`src/rtl/gc_iteration_sequencer_pkg.sv`:
```
// Shared Global Controller definitions: iteration-sequencer state encoding and index-slice macro.
`ifndef GC_IT_SLICE
`define GC_IT_SLICE(d) (d)*CNT_WIDTH +: CNT_WIDTH
`endif

package gc_iteration_sequencer_pkg;

    localparam logic [1:0] GC_IT_IDLE = 2'd0;
    localparam logic [1:0] GC_IT_RUN  = 2'd1;
    localparam logic [1:0] GC_IT_DONE = 2'd2;

endpackage

```
`src/rtl/reduction_and.sv`:
```
// Generic reduction AND over a WIDTH-bit vector.
module reduction_and #(
    parameter int WIDTH = 3
) (
    input  logic [WIDTH-1:0] i_data,
    output logic             o_result
);

    assign o_result = &i_data;

endmodule

```
`src/rtl/gc_iteration_sequencer.sv`:
```
// Global Controller iteration-space sequencer: steps a DIMENSION-deep loop nest, innermost first.
// Optional macro GC_ITER_CONTINUOUS_EN: wrap to idx=0 on the final tick and stay in RUN.
module gc_iteration_sequencer
    import gc_iteration_sequencer_pkg::*;
#(
    parameter int DIMENSION = 3,
    parameter int CNT_WIDTH = 8
) (
    input  logic                           clk,
    input  logic                           reset_n,
    input  logic                           cfg_load,
    input  logic [DIMENSION*CNT_WIDTH-1:0] cfg_bounds,
    input  logic                           start,
    input  logic                           tick,
    input  logic                           abort,
    output logic                           busy,
    output logic [DIMENSION*CNT_WIDTH-1:0] idx,
    output logic [DIMENSION-1:0]           last,
    output logic                           all_last,
    output logic                           done
);

    logic [1:0]                     r_state;
    logic [1:0]                     w_state_next;
    logic [DIMENSION*CNT_WIDTH-1:0] r_bounds;
    logic [DIMENSION*CNT_WIDTH-1:0] r_idx;
    logic [DIMENSION*CNT_WIDTH-1:0] w_idx_inc;
    logic [DIMENSION-1:0]           w_last;
    logic [DIMENSION-1:0]           w_carry;
    logic                           w_all_last;
`ifdef GC_ITER_CONTINUOUS_EN
    logic                           r_done;
`endif

    // Odometer increment: a dimension wraps only when it is at its bound and receives a carry.
    assign w_carry[0] = 1'b1;
    for (genvar d = 0; d < DIMENSION; d++) begin : g_dim
        assign w_last[d] = (r_idx[`GC_IT_SLICE(d)] == r_bounds[`GC_IT_SLICE(d)]);
        assign w_idx_inc[`GC_IT_SLICE(d)] = !w_carry[d] ? r_idx[`GC_IT_SLICE(d)] :
                                            w_last[d]   ? '0 :
                                            r_idx[`GC_IT_SLICE(d)] + CNT_WIDTH'(1);
        if (d < DIMENSION - 1) begin : g_carry
            assign w_carry[d+1] = w_carry[d] & w_last[d];
        end
    end

    reduction_and #(
        .WIDTH(DIMENSION)
    ) u_reduction_and (
        .i_data  (w_last),
        .o_result(w_all_last)
    );

    always_ff @(posedge clk or negedge reset_n) begin
        if (!reset_n) begin
            r_state <= GC_IT_IDLE;
        end else begin
            r_state <= w_state_next;
        end
    end

    always_comb begin
        w_state_next = r_state;
        case (r_state)
            GC_IT_IDLE: begin
                if (start) begin
                    w_state_next = GC_IT_RUN;
                end
            end
            GC_IT_RUN: begin
                if (abort) begin
                    w_state_next = GC_IT_IDLE;
                end
`ifndef GC_ITER_CONTINUOUS_EN
                else if (tick && w_all_last) begin
                    w_state_next = GC_IT_DONE;
                end
`endif
            end
            GC_IT_DONE: w_state_next = GC_IT_IDLE;
            default:    w_state_next = GC_IT_IDLE;
        endcase
    end

    always_ff @(posedge clk or negedge reset_n) begin
        if (!reset_n) begin
            r_bounds <= '0;
            r_idx    <= '0;
        end else begin
            if (r_state == GC_IT_IDLE && cfg_load) begin
                r_bounds <= cfg_bounds;
            end
            if (r_state == GC_IT_RUN) begin
                if (abort) begin
                    r_idx <= '0;
                end else if (tick) begin
                    if (!w_all_last) begin
                        r_idx <= w_idx_inc;
                    end
`ifdef GC_ITER_CONTINUOUS_EN
                    else begin
                        r_idx <= '0;
                    end
`endif
                end
            end else begin
                // DONE always exits to IDLE, so clearing here gives idx=0 on IDLE entry.
                r_idx <= '0;
            end
        end
    end

`ifdef GC_ITER_CONTINUOUS_EN
    always_ff @(posedge clk or negedge reset_n) begin
        if (!reset_n) begin
            r_done <= 1'b0;
        end else begin
            r_done <= (r_state == GC_IT_RUN) && !abort && tick && w_all_last;
        end
    end
`endif

    always_comb begin
        busy = (r_state == GC_IT_RUN);
`ifdef GC_ITER_CONTINUOUS_EN
        done = r_done;
`else
        done = (r_state == GC_IT_DONE);
`endif
    end

    assign idx      = r_idx;
    assign last     = w_last;
    assign all_last = w_all_last;

endmodule
```
`config.mk`:
```
export PLATFORM = asap7
export DESIGN_NAME = gc_iteration_sequencer
export DESIGN_NICKNAME = d
export VERILOG_FILES = /design/src/rtl/gc_iteration_sequencer_pkg.sv /design/src/rtl/reduction_and.sv /design/src/rtl/gc_iteration_sequencer.sv
export SDC_FILE = /design/constraint.sdc
export NUM_CORES = 1
export LEC_CHECK = 0
export BUFFER_PORTS_ARGS = -buffer_cell BUFx3_ASAP7_75t_R
export CAP_MARGIN = 20
export CORE_ASPECT_RATIO = 1.25
export CORE_UTILIZATION = 46
export CORNER = TC
export DETAILED_ROUTE_END_ITERATION = 8
export PLACE_DENSITY_LB_ADDON = 0.3
export SLEW_MARGIN = 20
export SYNTH_ARGS = -nofsm -noshare
export SYNTH_HDL_FRONTEND = slang
export SYNTH_SLANG_ARGS = --single-unit
```
`constraint.sdc`:
```
# times in ps, capacitances in fF
create_clock -name clk -period 516 [get_ports clk]
set_clock_uncertainty 5 [all_clocks]
set_input_delay 103.2 -clock clk [delete_from_list [all_inputs] [get_ports clk]]
set_output_delay 103.2 -clock clk [all_outputs]
set_load 1 [all_outputs]
```
==> results.toml, run 1 <==
[cells_and_area]
antenna_cells = 0
nets = 434
drive_above_1_share = 0.3383
n_fill_cell = 533
mostFrequentLayoutCells = "BUFx3_ASAP7_75t_R, DFFASRHQNx1_ASAP7_75t_R, TIEHIx1_ASAP7_75t_R"
area.growth.synth_to_final_pct = 21.64
mostFrequentLayoutCell = "BUFx3_ASAP7_75t_R"

[placement]
gp_routability_congestion = 0.5814
dpl.hpwl_microns = 657.9
port_buffers = 59

[detailed_routing]
detailedRoute.firstPassIterationCount = 5
routed-via-count = 3114
avgRoutedWirePerCell_microns = 1.792
drt_first_iter_violations = 94
ant_nets = 0
drt_drc_violations_left = 0
final_wirelength_microns = 869
drt-vias-per-instance = 6.421

[synth]
post-synth-top-area-cell = "DFFASRHQNx1_ASAP7_75t_R"
synthTopCellsByArea = "DFFASRHQNx1_ASAP7_75t_R, NOR2x1_ASAP7_75t_R, XNOR2x2_ASAP7_75t_R"
sequential_area_share_after_synthesis = 0.4320
synth_async_sr_flop_share = 1.000
syn_inst = 301
syn_avg_cell_area_sq_um = 0.1458
yosysUniqueCellTypes = 37
ys_seq_elements = 50
synth_warnings = 1
netlist.area_leader.share = 0.4320
syn_area_sq_um = 43.87
dominantRegCellSynth = "DFFASRHQNx1_ASAP7_75t_R"

[floorplanning]
io_pins = 60
initial_core_util = 0.4672
die_width_microns = 10.73
die-height_microns = 12.92
num_rows = 40
core_area_sq_um = 93.90
floorplan.die_area_sq_um = 138.7

[clock_network]
insertion_delay_ps = 60
cts_hold_repair.buffers = 0
ctsResizeCount = 0
clk_pin_slew_worst_paths_ps = 29
clk_path_buf_depth = 2
tritoncts_num_sinks = 50
number_of_cts_inserted_buffers = 5
ctsRootBufferMaster = "BUFx4_ASAP7_75t_R"
cts_setup_buffers = 0
cts.htree.levels = 2
cts_tree = "built"

[pwr]
p_total_mw = 0.2493
cellLeakagePower_nw = 39.60
max-vdd-ir-drop_mv = 1.958
power_density_nw_per_um2 = 4671

[timing]
timing.max_slew.rel_slack = 0.5039
final_slew_violations = 0
fin_crit_ps = 452.3
fmaxAchievable_mhz = 2211
period_share = 0.8766
worstMarginPinSlew_ps = 158.8
rsz_0062_raised_after_global_routing = "false"
final-hold-violation-count = 0
setup_violations = 0
setup_total_negative_slack_ps = 0

[worst_setup_path]
timing.reg2reg.worst_path_depth = 7
crit_path_max_fanout = 14
endpoint_kind = "output port"
start_kind = "flip-flop"
critical_path_required_time_ps = 408
worst_path_arrival_time_ps = 344
cp_class = "flip-flop to output port"

[worst_hold_path]
hp-class = "input pin to flip-flop"
hold-path-cell-count = 2

[grt]
grtUsageTotal = 0.07843
grt_overflow = 0
via_count_of_the_first_global_routing_pass = 3026
grt_start_max_net_pins = 51
grt_pass1_wl_microns = 1396

[job]
maxCapViolCount = 0

[status]
result_of_the_run = "completed"
layer usage:
| layer | vias up | routed length (microns) | global-route usage |
|---|---|---|---|
| M1 | 1183 | - | - |
| M2 | 1713 | 313 | 0.1710 |
| M3 | 178 | 434 | 0.1585 |
| M4 | 40 | 76 | 0.02266 |
| M5 | 0 | 45 | 0.03383 |
| M6 | 0 | 0 | 0 |
| M7 | - | 0 | 0 |
synth_stat cells (all sizes together), types with 2 or more instances:
| master | count |
|---|---|
| XNOR2 | 19 |
| BUF | 13 |
| OA21 | 11 |
| AO21 | 29 |
| NOR2 | 38 |
| OR4 | 5 |
| AND5 | 8 |
| AND3 | 14 |
| AND2 | 10 |
| DFFASRHQN | 50 |
| OR2 | 8 |
| AO32 | 9 |
| OAI21 | 2 |
| AOI21 | 5 |
| OR3 | 11 |
| INV | 33 |
| AND4 | 8 |
| NAND2 | 6 |
| AO22 | 8 |
| XOR2 | 8 |
final timing paths:
kind	start	to	slack [ps]
max	idx[5]	all_last	64
min	cfg_bounds[0]	r_bounds[0]	53
max reg2reg	idx[5]	idx[19]	143
min reg2reg	idx[7]	idx[7]	64
max in group asynchronous	reset_n	r_bounds[18]	408
min in group asynchronous	reset_n	idx[1]	54
critical path: stages (launching register included):
cell	delay [ps]
DFFASRHQNx1_ASAP7_75t_R	90
XOR2x1_ASAP7_75t_R	37
OR4x1_ASAP7_75t_R	45
OR2x6_ASAP7_75t_R	32
INVx5_ASAP7_75t_R	14
AND3x1_ASAP7_75t_R	40
BUFx3_ASAP7_75t_R	25
sequential cells by signal (all words and copies together) (netlist names):
register	cells
r_bounds	24
idx	24
r_state	2
where the power goes:
| group | switching [mW] | internal (mW) |
|---|---|---|
| logic | 0.0322 | 0.0405 |
| clock network | 0.0350 | 0.0341 |
| registers | 0.0122 | 0.0953 |
| total | 0.0794 | 0.170 |
through the flow:
step | hold slack, ps | cells | util | cell area (sq um) | setup WS [ps]
detailed placement | 65.03 | 477 | 0.5581 | 52.40 | 133.0
finish | 53.45 | 485 | 0.5683 | 53.36 | 63.67
CTS | 53.35 | 485 | 0.5683 | 53.36 | 64.98
global route | 51.23 | 485 | 0.5683 | 53.36 | 55.36
floorplan | 61.58 | 350 | - | 46.01 | 171.8
global placement | 64.41 | 477 | 0.5581 | 52.40 | 138.2
kinds of logic (layout without fill, tap and decap cells):
kind of cell | after synthesis | after routing | synth area share
and+or+nand+nor | 110 | 110 | 0.2453
AOI/OAI and AO/OA | 67 | 67 | 0.1602
other | 1 | 50 | 0.0009970
DFF | 50 | 50 | 0.4320
xor gates and xnor gates | 27 | 27 | 0.09904
buffers and inverters | 46 | 101 | 0.06248
cell type report:
type                            instances  area [sq um]  area share
Tap cell                               80         2.333     0.04372
Sequential cell                        50         18.95      0.3552
Clock buffer                            8        0.9623     0.01803
Tie cell                               50         2.187     0.04098
Timing Repair Buffer                   60         5.249     0.09836
Multi-Input combinational cell        204         22.13      0.4148
Inverter                               33         1.545     0.02896
(Power assumes the default switching activity.)
==> run 2, diff against run 1 <==
--- a/config.mk
+++ b/config.mk
@@ -8,11 +8,11 @@
 export BUFFER_PORTS_ARGS = -buffer_cell BUFx3_ASAP7_75t_R
 export CAP_MARGIN = 20
 export CORE_ASPECT_RATIO = 1.25
-export CORE_UTILIZATION = 46
+export CORE_UTILIZATION = 50
 export CORNER = TC
 export DETAILED_ROUTE_END_ITERATION = 8
+export GPL_TIMING_DRIVEN = 1
 export PLACE_DENSITY_LB_ADDON = 0.3
-export SLEW_MARGIN = 20
 export SYNTH_ARGS = -nofsm -noshare
 export SYNTH_HDL_FRONTEND = slang
 export SYNTH_SLANG_ARGS = --single-unit
==> run 2 against run 1 <==
Non-clock buffer count unchanged; wire length shrank 2.1%; clock-buffer cell count down 2; die area shrank 6.6%; core utilization increased by 5.1 points; worst hold slack got worse by 2.2 ps; via count decreased by 0.26%; largest power group unchanged.
==> results.toml, run 2 (synthesized netlist as in run 1, its figures left out) <==
[floorplanning]
initial_core_util = 0.5142
die_width_microns = 10.38
die-height_microns = 12.47
num_rows = 38
core_area_sq_um = 85.32
floorplan.die_area_sq_um = 129.4
io_pins = 60

[timing]
final_slew_violations = 0
setup_ws_ps = 61.27
fin_crit_ps = 454.7
final-hold-violation-count = 0
worstMarginPinSlew_ps = 185.0
timing.max_slew.rel_slack = 0.4220
period_share = 0.8813
setup_total_negative_slack_ps = 0
setup_violations = 0
fmaxAchievable_mhz = 2199
rsz_0062_raised_after_global_routing = "false"

[cells_and_area]
postLayoutCoreUtil = 0.6198
mostFrequentLayoutCells = "BUFx3_ASAP7_75t_R, DFFASRHQNx1_ASAP7_75t_R, TIEHIx1_ASAP7_75t_R"
nets = 434
final_area_sq_um = 52.88
finalNonFillerCells = 479
area.growth.synth_to_final_pct = 20.54
antenna_cells = 0
drive_above_1_share = 0.3350
mostFrequentLayoutCell = "BUFx3_ASAP7_75t_R"

[grt]
grt_start_max_net_pins = 51
via_count_of_the_first_global_routing_pass = 2978
grtUsageTotal = 0.08335
grt_overflow = 0
grt_pass1_wl_microns = 1381

[worst_setup_path]
crit_path_cell_trace = "XOR2x1, OR4x1, OR2x6, INVx5, AND3x1, BUFx3"
start_kind = "flip-flop"
worst_path_max_delay_cell = "DFFASRHQNx1_ASAP7_75t_R"
endpoint_kind = "output port"
critical-path-max-stage-delay_ps = 94
slack_of_the_worst_reg_to_reg_path_ps = 141
cp_class = "flip-flop to output port"
crit_path_max_fanout = 14
worst_path_arrival_time_ps = 347
critical_path_s_top_delay_family = "simple AND/OR/NAND/NOR gates"
crit_buf_inv = 2
critical_path_required_time_ps = 408

[clock_network]
cts_setup_buffers = 0
tritoncts_num_sinks = 50
cts_hold_repair.buffers = 0
insertion_delay_ps = 58
ctsResizeCount = 0
cts_tree = "built"
cts.htree.levels = 2
number_of_cts_inserted_buffers = 5
ctsRootBufferMaster = "BUFx2_ASAP7_75t_R"
clk_path_buf_depth = 2
clk_pin_slew_worst_paths_ps = 42

[pwr]
max-vdd-ir-drop_mv = 1.524
cellLeakagePower_nw = 39.09
power_density_nw_per_um2 = 4349

[detailed_routing]
drt_first_iter_violations = 79
final_wirelength_microns = 851
avgRoutedWirePerCell_microns = 1.777
detailedRoute.firstPassIterationCount = 2
drt-vias-per-instance = 6.484
drt_drc_violations_left = 0
ant_nets = 0
routed-via-count = 3106

[placement]
dpl.hpwl_microns = 647.6
gp_routability_congestion = 0.5951
placed_area_sq_um = 52.34
place_worst_setup_slack_ps = 132.4
port_buffers = 59
numPlacedInstances = 473

[worst_hold_path]
hp-class = "input pin to flip-flop"

[job]
maxCapViolCount = 0

[status]
result_of_the_run = "completed"
==> run 2: changes by cell type in the layout (fill, tap and decap cells not counted), sizes merged <==
cell,before,now
BUF,68,66
==> run 2: where the power goes <==
group          switching [mW]  leakage (nW)  internal, mW
Sequential             0.0121          7.80        0.0948
Combinational          0.0322          30.7        0.0407
Clock                  0.0337         0.580        0.0165
==> run 2: final timing paths <==
path                          startpoint            to  depth (start not counted)
setup / recovery                  idx[5]      all_last                          6
hold / removal             cfg_bounds[1]   r_bounds[1]                          2
setup reg to reg                  idx[5]       idx[19]                          7
hold reg to reg                   idx[7]        idx[7]                          1
max in group asynchronous        reset_n   r_bounds[7]                          1
min in group asynchronous        reset_n  r_bounds[15]                          1
==> run 2: area by class of cell <==
class | instances | area, sq um
inverters | 33 | 1.545
flip-flops and latches | 50 | 18.95
clock buffers | 6 | 0.5395
well taps | 76 | 2.216
fillers | 465 | 32.44
repair buffers | 60 | 5.307
tie cells | 50 | 2.187
multi-input cells | 204 | 22.13
==> run 2: through the flow <==
step / hold slack [ps] / total power, mW
floorplan: 61.58 / 0.1686
global placement: 63.39 / 0.1821
detailed placement: 65.23 / 0.1826
CTS: 50.10 / 0.2310
global route: 46.92 / 0.2385
finish: 51.26 / 0.2300
==> run 2: per-layer routing <==
metal	vias to the layer above	GRT usage	share of wire	wire length (microns)
M6	0	0	0	0
M3	209	0.1704	0.49	418
M2	1678	0.1838	0.37	312
M1	1180	-	-	-
M7	-	0	0	0
M4	39	0.02347	0.090	77
M5	0	0.03032	0.051	43
==> run 2: worst reg2reg max path, delay by kind of cell, from the launching register on <==
family | cells | stage delay (ps)
flip-flops | 1 | 94
AND/OR/NAND/NOR | 4 | 187
buffers and inverters | 1 | 15
XOR/XNOR | 1 | 38
AO/OA/AOI/OAI | 1 | 21
